File: config.mk
export PLATFORM = asap7
export DESIGN_NAME = eeprom_programmer
export DESIGN_NICKNAME = d
export VERILOG_FILES = /design/src/rtl/eeprom_programmer.sv
export SDC_FILE = /design/constraint.sdc
export NUM_CORES = 1
export LEC_CHECK = 0
export ABC_AREA = 1
export BUFFER_PORTS_ARGS = -buffer_cell BUFx4_ASAP7_75t_R
export CAP_MARGIN = 40
export CORE_AREA = 1 1 21.6 21.8
export CORNER = BC
export CTS_CLUSTER_SIZE = 12
export DETAILED_ROUTE_END_ITERATION = 16
export DIE_AREA = 0 0 22.6 22.8
export SLEW_MARGIN = 20
export SYNTH_ARGS = -nofsm -noshare
export SYNTH_HDL_FRONTEND = slang
export SYNTH_SLANG_ARGS = --single-unit
File: constraint.sdc
# times in ps, capacitances in fF
create_clock -name clk -period 300 [get_ports clk]
set_clock_uncertainty 15 [all_clocks]
set_input_delay 45 -clock clk [delete_from_list [all_inputs] [get_ports clk]]
set_output_delay 45 -clock clk [all_outputs]
set_load 3 [all_outputs]
File: src/rtl/eeprom_programmer.sv
// eeprom_programmer: paged parallel-EEPROM byte/page writer with DQ7 data polling.
// Ports: clk, nrst (async active-low reset);
//        wr_valid/wr_ready/wr_addr/wr_data/wr_last byte stream in;
//        busy, done (one-clock pulse), err (sticky polling timeout) status out;
//        ee_addr, ee_dq_out, ee_dq_oe, ee_dq_in, ee_nce, ee_nwe, ee_noe EEPROM pins.
// Build option: define EEPROM_SDP_EN to prefix every page started from IDLE with
//        the three-cycle software-data-protection unlock sequence.
module eeprom_programmer #(
    parameter int SETUP_CYC   = 2,
    parameter int WE_LOW_CYC  = 4,
    parameter int WE_HIGH_CYC = 2,
    parameter int BLC_CYC     = 1000,
    parameter int POLL_CYC    = 2,
    parameter int TIMEOUT_CYC = 20000
) (
    input  logic        clk,
    input  logic        nrst,
    input  logic        wr_valid,
    output logic        wr_ready,
    input  logic [14:0] wr_addr,
    input  logic [7:0]  wr_data,
    input  logic        wr_last,
    output logic        busy,
    output logic        done,
    output logic        err,
    output logic [14:0] ee_addr,
    output logic [7:0]  ee_dq_out,
    output logic        ee_dq_oe,
    input  logic [7:0]  ee_dq_in,
    output logic        ee_nce,
    output logic        ee_nwe,
    output logic        ee_noe
);
    localparam logic [2:0] IDLE      = 3'd0;
    localparam logic [2:0] SETUP     = 3'd1;
    localparam logic [2:0] WE_LOW    = 3'd2;
    localparam logic [2:0] WE_HIGH   = 3'd3;
    localparam logic [2:0] WAIT_NEXT = 3'd4;
    localparam logic [2:0] POLL_LOW  = 3'd5;
    localparam logic [2:0] POLL_HIGH = 3'd6;
    localparam logic [2:0] DONE      = 3'd7;

    logic [2:0]  state;
    logic [31:0] cnt;
    logic [31:0] tcnt;
    logic [8:0]  page;
    logic [7:0]  data_q;
    logic        last_q;
    logic        same_page;
    logic        polling;
    logic        timeout;
`ifdef EEPROM_SDP_EN
    logic [1:0]  unlock;
    logic [14:0] addr_q;
`endif

    assign same_page = wr_addr[14:6] == page;
    assign wr_ready  = state == IDLE || (state == WAIT_NEXT && (!wr_valid || same_page));
    assign polling   = state == POLL_LOW || state == POLL_HIGH;
    assign timeout   = polling && tcnt == 32'(TIMEOUT_CYC - 1);

    always_ff @(posedge clk or negedge nrst) begin
        if (!nrst) begin
            state     <= IDLE;
            cnt       <= '0;
            tcnt      <= '0;
            page      <= '0;
            data_q    <= '0;
            last_q    <= 1'b0;
            busy      <= 1'b0;
            done      <= 1'b0;
            err       <= 1'b0;
            ee_addr   <= '0;
            ee_dq_out <= '0;
            ee_dq_oe  <= 1'b0;
            ee_nce    <= 1'b1;
            ee_nwe    <= 1'b1;
            ee_noe    <= 1'b1;
`ifdef EEPROM_SDP_EN
            unlock    <= '0;
            addr_q    <= '0;
`endif
        end else begin
            done <= 1'b0;
            if (timeout) begin
                state  <= IDLE;
                busy   <= 1'b0;
                err    <= 1'b1;
                ee_nce <= 1'b1;
                ee_noe <= 1'b1;
                cnt    <= '0;
                tcnt   <= '0;
            end else begin
                if (polling)
                    tcnt <= tcnt + 32'd1;
                case (state)
                    IDLE: if (wr_valid) begin
                        page     <= wr_addr[14:6];
                        data_q   <= wr_data;
                        last_q   <= wr_last;
                        err      <= 1'b0;
                        busy     <= 1'b1;
                        ee_nce   <= 1'b0;
                        ee_dq_oe <= 1'b1;
                        cnt      <= '0;
                        state    <= SETUP;
`ifdef EEPROM_SDP_EN
                        // User byte is parked until the unlock cycles have gone out.
                        addr_q    <= wr_addr;
                        unlock    <= 2'd3;
                        ee_addr   <= 15'h5555;
                        ee_dq_out <= 8'hAA;
`else
                        ee_addr   <= wr_addr;
                        ee_dq_out <= wr_data;
`endif
                    end
                    SETUP: if (cnt == 32'(SETUP_CYC - 1)) begin
                        cnt    <= '0;
                        ee_nwe <= 1'b0;
                        state  <= WE_LOW;
                    end else
                        cnt <= cnt + 32'd1;
                    WE_LOW: if (cnt == 32'(WE_LOW_CYC - 1)) begin
                        cnt    <= '0;
                        ee_nwe <= 1'b1;
                        state  <= WE_HIGH;
                    end else
                        cnt <= cnt + 32'd1;
                    WE_HIGH: if (cnt == 32'(WE_HIGH_CYC - 1)) begin
                        cnt <= '0;
`ifdef EEPROM_SDP_EN
                        if (unlock != 2'd0) begin
                            unlock    <= unlock - 2'd1;
                            state     <= SETUP;
                            ee_addr   <= unlock == 2'd3 ? 15'h2AAA : unlock == 2'd2 ? 15'h5555 : addr_q;
                            ee_dq_out <= unlock == 2'd3 ? 8'h55 : unlock == 2'd2 ? 8'hA0 : data_q;
                        end else
`endif
                        if (last_q) begin
                            state    <= POLL_LOW;
                            ee_dq_oe <= 1'b0;
                            ee_noe   <= 1'b0;
                            tcnt     <= '0;
                        end else
                            state <= WAIT_NEXT;
                    end else
                        cnt <= cnt + 32'd1;
                    WAIT_NEXT: if (wr_valid && same_page) begin
                        data_q    <= wr_data;
                        last_q    <= wr_last;
                        ee_addr   <= wr_addr;
                        ee_dq_out <= wr_data;
                        err       <= 1'b0;
                        cnt       <= '0;
                        state     <= SETUP;
                    end else if (wr_valid || cnt == 32'(BLC_CYC - 1)) begin
                        // Foreign page or expired byte-load window: close the page without accepting.
                        cnt      <= '0;
                        tcnt     <= '0;
                        ee_dq_oe <= 1'b0;
                        ee_noe   <= 1'b0;
                        state    <= POLL_LOW;
                    end else
                        cnt <= cnt + 32'd1;
                    POLL_LOW: if (cnt == 32'(POLL_CYC - 1)) begin
                        cnt    <= '0;
                        ee_noe <= 1'b1;
                        if (ee_dq_in[7] == data_q[7]) begin
                            done   <= 1'b1;
                            ee_nce <= 1'b1;
                            state  <= DONE;
                        end else
                            state <= POLL_HIGH;
                    end else
                        cnt <= cnt + 32'd1;
                    POLL_HIGH: begin
                        ee_noe <= 1'b0;
                        state  <= POLL_LOW;
                    end
                    DONE: begin
                        busy  <= 1'b0;
                        state <= IDLE;
                    end
                    default: state <= IDLE;
                endcase
            end
        end
    end
endmodule
==> impl_metrics.ini, run 1 <==
[yosys]
yosysWarnings = 1
yosysSeqAreaShare_pct = 37.4
synth_ff_type = DFFASRHQNx1
yosysMostFrequentCell = NAND2x1
synth-seq-cells = 107
yosysUniqueCellTypes = 33
synth.top_cell.area_share_pct = 37.4
syn_inst = 829
syn_area_per_cell_um2 = 0.131
async_flop_share_pct = 100
ys_top_cells_by_area = DFFASRHQNx1 37%, NAND2x1 10%, NOR2x1 9.1%, AND3x1 7.1%, XOR2x2 6.7%
synth_area_um2 = 108
post-synth-top-area-cell = DFFASRHQNx1
synth_top_cells_by_count = 127 x NAND2x1, 113 x NOR2x1, 107 x DFFASRHQNx1, 106 x INVx1, 88 x AND3x1

[setup_path]
crit_start = state[0]
r2r-end = cnt[3]
cpPeakStageDelay_ps = 62
end_kind = output port
r2r_setup_slack_ps = 14
critPathMaxFanout = 5
r2r_cells = 10
path_class = register to output port
timing.rr.start = state[0]
start_kind = register
crit_path_cell_trace = BUFx3, AND3x1, INVx1, AOI21x1, OR2x2, BUFx4
crit_family = flip-flops
critPathBufInv = 3
cp.arrival_ps = 227
cpMaxStageDelayCell = DFFASRHQNx1
worstPathRequired_ps = 240

[routing]
first_pass_iters = 3
drcViolationCount = 0
routed-via-count = 7350
ant_nets = 0
drt_iter0_drc = 112
totalWireLength_mm = 2.06
viasPerCell = 6.21
wl_per_cell_um = 1.74

[clock_tree]
tritoncts = built
numClockSinks = 107
cts_resized = 0
path_clk_slew_ps = 28
cts_buffers = 9
clockRootBuffer = BUFx4
cts.path.max_buffers = 2
clk_latency_ps = 55
h-tree-depth = 3

[pwr]
p_leak_nw = 63.8
p_clk_share_pct = 13.6
pwr-share-comb_pct = 55.9
p_seq_share_pct = 30.4
internal_power_w = 0.00125
power.switching_w = 0.00103
switching_share_pct = 45.2
peakVddDrop_mv = 6.71
powerDensity_mw_per_mm2 = 17800

[floorplan]
coreArea_um2 = 422
rows = 76
die_y_um = 22.8
start_util_pct = 25.7
pin_count = 66
dieArea_um2 = 515
die_x_um = 22.6

[min_path]
hold_class = primary input to asynchronous set/reset pin

[timing]
tns_ps = 0
fin_crit_ps = 287
relSlewSlack_pct = 62.1
worstMarginPinSlew_ps = 121
rsz0062_at_grt = false
setup_viol = 0
maxSlewViolCount = 0
hold_viol = 0
fin_crit_sh_pct = 95.6
max_freq_mhz = 3490

[run_status]
status = completed

[cells_and_area]
fin_area_um2 = 128
areaGrowthSynthToFinish_pct = 17.9
drive_gt1_share_pct = 22.7
diodes = 0
num-nets-final = 1061

[global_routing]
grt-ovfl-total = 0
grt_usage_pct = 4.94
grt_max_degree = 58
grt_pass1_vias = 6958
grt_pass1_wl_mm = 3.37

[placed_design]
io_buffers = 58
gp_congestion = 0.548
dpl_cell_area_um2 = 123
hpwl_mm = 1.57

[flow_run]
cap_violations = 0
[worst reg2reg max path, stage delays in order, from the launching register on]
cell and delay, ps:
DFFASRHQNx1 63, INVx4 18, NOR3x1 16, NOR2x2 23
NOR3x1 20, NAND2x1 19, AOI21x1 17, BUFx6f 27
NAND2x1 21, XNOR2x2 28, NOR2x1 7
[cells by family after synthesis]
group	after synthesis	synth area share (%)
and+or+nand+nor	413	36.5
buffers and inverters	144	7.11
xor gates and xnor gates	49	7.25
AOI/OAI and AO/OA	115	11.7
DFF	107	37.4
other	1	0.0403
[placed cells by master, fill, tap and decap left out, drive strengths merged]
cell	count
AND2	25
AND3	88
AND4	3
AND5	1
AO21	44
AO22	1
AO31	5
AOI21	20
AOI211	2
AOI22	1
BUF	123
CKINVDC	3
DFFASRHQN	107
INV	114
NAND2	128
NAND3	18
NOR2	115
NOR3	23
OA21	11
OAI21	31
OR2	6
OR3	1
OR4	5
TIEHI	107
XNOR2	4
XOR2	45
[through the flow]
stage | setup WS (ps) | instances | hold slack, ps | util [%] | total power, W
after floorplan | 43.1 | 935 | 4.21 | - | 0.00168
after global placement | 11.2 | 1137 | 25.3 | 29.2 | 0.00192
after detailed placement | 10.8 | 1137 | 25.4 | 29.2 | 0.00193
after CTS | 6.97 | 1179 | 1.16 | 30.2 | 0.00224
after global routing | 2.48 | 1183 | 1.43 | 30.3 | 0.00236
final | 13.1 | 1183 | 1.15 | 30.3 | 0.00228
[area by class of cell]
| cell class | instances | area (um2) |
|---|---|---|
| fillers | 2000 | 294 |
| multi-input cells | 577 | 60.1 |
| flip-flops and latches | 107 | 40.6 |
| repair buffers | 114 | 10.8 |
| inverters | 110 | 4.93 |
| tie cells | 107 | 4.68 |
| well taps | 152 | 4.43 |
| clock inverters | 7 | 1.43 |
| clock buffers | 9 | 0.919 |
[flip-flops by register name, summed over array words and instances, names as in the netlist, 3 cells and up]
name	cells
page	9
ee_addr	15
cnt	32
state	3
tcnt	32
data_q	8
[power by group through the flow]
stage / Combinational, W / Sequential, W / Clock, W
6_report: 0.00127 / 0.000693 / 0.000310
5_1_grt: 0.00133 / 0.000701 / 0.000330
4_1_cts: 0.00124 / 0.000690 / 0.000315
3_5_place_dp: 0.00122 / 0.000707 / 0
3_3_place_gp: 0.00122 / 0.000705 / 0
2_1_floorplan: 0.00101 / 0.000675 / 0
[metal layers]
layer	wire, um	track usage [%]	part of all wire [%]	vias up
M6	0	0	0	0
M5	55	1.25	2.7	0
M3	1010	9.78	49	218
M7	0	0	0	-
M4	109	1.24	5.3	62
M2	879	11.9	43	4166
M1	-	-	-	2904
[how the worst max path moves through the flow]
stage / to / slack [ps] / depth (start not counted)
2_1_floorplan: cnt[22] / 43 / 11
4_1_cts: cnt[22] / 7 / 9
3_3_place_gp: cnt[22] / 11 / 8
5_1_grt: cnt[3] / 2 / 10
6_report: wr_ready / 13 / 6
3_5_place_dp: cnt[22] / 11 / 8
[what timing repair did]
item,CTS,global route
setup buffers,2,3
pin swaps,0,1
hold buffers,24,1
hold endpoints to repair,70,1
cloned,0,0
endpoints found under the setup margin,1,10
Power figures use the tool's default switching activity.
==> run 2: changes to the inputs <==
- CORE_AREA: 1 1 21.6 21.8 -> 1 1 19.4 24.2
- DIE_AREA: 0 0 22.6 22.8 -> 0 0 20.4 25.2
==> run 2 against run 1 <==
Worst hold slack better by 3.8 ps. Clock power rose by 27%. Critical path depth grew 6. Global-route usage is 0.35 points higher. Utilization rose by 0.18 points. Sequential share of layout area decreased by 0.13 points. Clock-buffer cell count rose by 3. Largest power group unchanged. Register-to-register slack hardly changed. Highest routed layer unchanged. Final area is 0.41% higher.
==> impl_metrics.ini, run 2 (same netlist as run 1, synthesis figures left out) <==
[setup_path]
cp.arrival_ps = 300
critPathMaxFanout = 8
start_kind = register
r2r_setup_slack_ps = 14
end_kind = register
worstPathRequired_ps = 314
path_class = register to register

[global_routing]
grt-ovfl-total = 0
grt_usage_pct = 5.30
grt_pass1_vias = 6843
use_m3_pct = 11.4
use_m4_pct = 1.08
busiest_layer = M3
grt_max_degree = 47
use_m2_pct = 11.3
grt_pass1_wl_mm = 3.48

[run_status]
status = completed

[routing]
drcViolationCount = 0
totalWireLength_mm = 2.18
first_pass_iters = 4
routed-via-count = 7333
ant_nets = 0
drt_iter0_drc = 126
viasPerCell = 6.17
wl_per_cell_um = 1.84

[clock_tree]
cts.path.max_buffers = 2
cts_buffers = 9
clockRootBuffer = BUFx8
clk_latency_ps = 46
cts_resized = 0
tritoncts = built
path_clk_slew_ps = 16
numClockSinks = 107
h-tree-depth = 3

[timing]
tns_ps = 0
fin_ws_ps = 14.1
fin_crit_sh_pct = 95.3
max_freq_mhz = 3500
hold_viol = 0
fin_crit_ps = 286
setup_viol = 0
maxSlewViolCount = 0
worstMarginPinSlew_ps = 119
rsz0062_at_grt = false
relSlewSlack_pct = 62.8

[cells_and_area]
reg.largest.list = cnt x32, tcnt x32, ee_addr x15
areaGrowthSynthToFinish_pct = 18.4
num-nets-final = 1048
layout_common_cells = 127 x NAND2x1, 113 x NOR2x1, 107 x DFFASRHQNx1, 107 x TIEHIx1, 106 x INVx1
final_common_cell = NAND2x1
fillers = 1995
final_cell_count_no_fill = 1188
diodes = 0
drive_gt1_share_pct = 21.7

[floorplan]
dieArea_um2 = 514
die_x_um = 20.4
coreArea_um2 = 421
die_y_um = 25.2
rows = 85
pin_count = 66
start_util_pct = 25.7

[placed_design]
hpwl_mm = 1.71
place_inst = 1167
io_buffers = 58
gp_congestion = 0.561
pre_cts_ws_ps = 11.2

[min_path]
hold_class = primary input to register

[pwr]
peakVddDrop_mv = 4.10
powerDensity_mw_per_mm2 = 18600
p_leak_nw = 64.9

[flow_run]
cap_violations = 0
-- run 2: power by group --
| part | leakage, nW | total [W] | switching (W) | internal [W] |
|---|---|---|---|---|
| Sequential | 11.3 | 0.000694 | 0.0000940 | 0.000600 |
| Clock | 2.16 | 0.000393 | 0.000203 | 0.000190 |
| Combinational | 51.4 | 0.00130 | 0.000731 | 0.000568 |
-- run 2: through the flow --
stage / utilization (%) / hold slack, ps / cell area, um2 / power, W
finish: 30.5 / 4.93 / 128 / 0.00239
global route: 30.5 / 1.50 / 128 / 0.00248
global placement: 29.6 / 27.5 / 125 / 0.00196
detailed placement: 29.6 / 26.7 / 125 / 0.00196
floorplan: - / 4.21 / 113 / 0.00168
CTS: 30.4 / 1.55 / 128 / 0.00236
-- run 2: worst max-delay path, stage by stage, from the launching register on --
cell	delay (ps)
DFFASRHQNx1	50
NOR2x1	15
NAND2x1	15
NOR2x1	19
NAND2x1	15
NOR2x1	11
NAND2x1	25
AOI21x1	16
BUFx3	21
BUFx3	22
NAND2x1	12
XOR2x2	21
NOR2x1	7
-- run 2: worst paths after layout --
path / start / endpoint / cells after the start
worst min register to register: ee_nce / ee_nce / 1
worst max register to register: tcnt[0] / cnt[24] / 12
worst min-delay path: wr_addr[14] / page[8] / 2
worst max-delay path: tcnt[0] / cnt[24] / 12
min in group asynchronous: nrst / data_q[7] / 2
max in group asynchronous: nrst / tcnt[10] / 3
-- run 2: layout make-up --
class / count / area (um2) / area share, %
Sequential cell: 107 / 40.6 / 31.6
Multi-Input combinational cell: 577 / 60.1 / 46.8
Clock buffer: 12 / 2.06 / 1.60
Timing Repair Buffer: 101 / 10.0 / 7.80
Clock inverter: 4 / 1.08 / 0.840
Inverter: 110 / 4.93 / 3.84
Tie cell: 107 / 4.68 / 3.64
Tap cell: 170 / 4.96 / 3.86
-- run 2: timing repair --
item / 4_1_cts / 5_1_grt
setup buffers: 0 / 4
hold endpoints to repair: 3 / 0
endpoints found under the setup margin: 0 / 7
hold buffers: 1 / 0
-- run 2: per-layer routing --
layer,part of all wire (%),routed length (um),vias to the layer above
M1,-,-,2878
M2,38,831,4143
M3,53,1170,246
M4,4.5,99,66
M5,3.8,83,0
M6,0,0,0
M7,0,0,-
==> run 3: changes to the inputs <==
- clock period: 300 -> 270 ps (I/O delays scaled with it)
==> run 3 against run 2 <==
Worst hold slack got worse by 0.68 ps. Total power increased by 14%. Routed wire length up 2.0%. Utilization is 0.88 points higher. Sequential share of layout area fell by 0.88 points. Combinational power grew 16%. First-iteration DRC count is 33% lower. Final area is 2.9% higher. Register-to-register slack got worse by 3 ps. Via count is 1.2% higher. Sequential cell count unchanged. Non-clock buffer count is 45 higher.
==> impl_metrics.ini, run 3 (same netlist as run 1, synthesis figures left out) <==
[routing]
routed-via-count = 7423
drcViolationCount = 0
totalWireLength_mm = 2.23
viasPerCell = 6.02
wl_per_cell_um = 1.80
drt_iter0_drc = 84
ant_nets = 0
first_pass_iters = 3

[global_routing]
grt_usage_pct = 5.42
grt_max_degree = 47
grt-ovfl-total = 0
grt_pass1_vias = 7008
grt_pass1_wl_mm = 3.51

[timing]
max_freq_mhz = 3840
hold_viol = 0
tns_ps = 0
worstMarginPinSlew_ps = 106
fin_crit_sh_pct = 96.6
fin_crit_ps = 261
relSlewSlack_pct = 66.8
setup_viol = 0
rsz0062_at_grt = true
maxSlewViolCount = 0

[min_path]
hold_class = primary input to asynchronous set/reset pin

[floorplan]
die_x_um = 20.4
die_y_um = 25.2
coreArea_um2 = 421
pin_count = 66
rows = 85
start_util_pct = 25.7
dieArea_um2 = 514

[cells_and_area]
layout_common_cells = 126 x NAND2x1, 112 x NOR2x1, 107 x DFFASRHQNx1, 107 x TIEHIx1, 105 x INVx1
diodes = 0
reg.largest.list = cnt x32, tcnt x32, ee_addr x15
fin_area_um2 = 132
register_area_um2 = 40.6
fillers = 1974
drive_gt1_share_pct = 25.6
final_cell_count_no_fill = 1233
areaGrowthSynthToFinish_pct = 21.8
final_common_cell = NAND2x1
multi_input_area_um2 = 60.5
num-nets-final = 1093

[setup_path]
crit_path_cell_trace = BUFx3, AND3x2, INVx2, AOI21x1, OR2x2, BUFx4
start_kind = register
r2r-end = tcnt[11]
cp.arrival_ps = 205
endpoint = wr_ready
r2r_cells = 10
r2r_setup_slack_ps = 11
worstPathRequired_ps = 215
critPathMaxFanout = 5
crit_start = state[0]
cpMaxStageDelayCell = DFFASRHQNx1
cpPeakStageDelay_ps = 53
timing.rr.start = cnt[10]
end_kind = output port
path_class = register to output port

[clock_tree]
clk_latency_ps = 44
numClockSinks = 107
cts_buffers = 9
clockRootBuffer = BUFx8
tritoncts = built
h-tree-depth = 3
path_clk_slew_ps = 15
cts.path.max_buffers = 2

[placed_design]
io_buffers = 58
hpwl_mm = 1.76
gp_congestion = 0.547
place_inst = 1191
dpl_cell_area_um2 = 127

[pwr]
powerDensity_mw_per_mm2 = 20600
peakVddDrop_mv = 6.02
p_leak_nw = 70.6
total_power_w = 0.00273

[flow_run]
cap_violations = 0

[run_status]
status = completed
==> run 3: per-layer routing <==
layer / routed length [um] / GRT usage (%) / share of wire [%]
M7: 0 / 0 / 0
M6: 0 / 0 / 0
M5: 70 / 1.83 / 3.1
M4: 95 / 1.14 / 4.3
M3: 1240 / 12.3 / 56
M2: 815 / 10.9 / 37
==> run 3: area by class of cell <==
type / instances / area share [%]
multi-input combinational: 577 / 45.8
sequential: 107 / 30.7
timing repair buffer: 146 / 10.5
clock inverter: 2 / 0.143
tie: 107 / 3.54
tap: 170 / 3.75
inverter: 110 / 3.74
clock buffer: 14 / 1.79
==> run 3: timing repair <==
item	4_1_cts	5_1_grt
pin swaps	0	4
endpoints found under the hold margin	37	0
resized for setup	0	6
hold buffers	10	0
setup buffers	4	12
endpoints found under the setup margin	2	18
==> run 3: how the worst min path moves through the flow <==
stage,from,to,depth (start not counted)
6_report,nrst,cnt[2],2
5_1_grt,nrst,cnt[3],2
4_1_cts,nrst,err,2
3_5_place_dp,ee_nce,ee_nce,1
3_3_place_gp,ee_nce,ee_nce,1
2_1_floorplan,nrst,ee_nce,0
==> run 3: where the power goes <==
part / switching (W) / internal (W)
logic: 0.000833 / 0.000679
clock network: 0.000214 / 0.000232
registers: 0.000103 / 0.000667
total: 0.00115 / 0.00158
==> run 3: stage by stage <==
| step | utilization (%) | hold slack (ps) | setup slack (ps) |
|---|---|---|---|
| finish | 31.4 | 4.25 | 9.25 |
| global route | 31.4 | 2.85 | -0.647 |
| CTS | 31.0 | 3.63 | 0.0947 |
| detailed placement | 30.1 | 27.5 | 1.28 |
| global placement | 30.1 | 28.2 | 2.61 |
| floorplan | - | -0.292 | 13.1 |
==> run 3: worst max-delay path, delay by kind of cell, from the launching register on <==
family / cells / cell delay [ps]
flip-flops: 1 / 53
buffers and inverters: 3 / 49
AND/OR/NAND/NOR: 2 / 43
AO/OA/AOI/OAI: 1 / 13
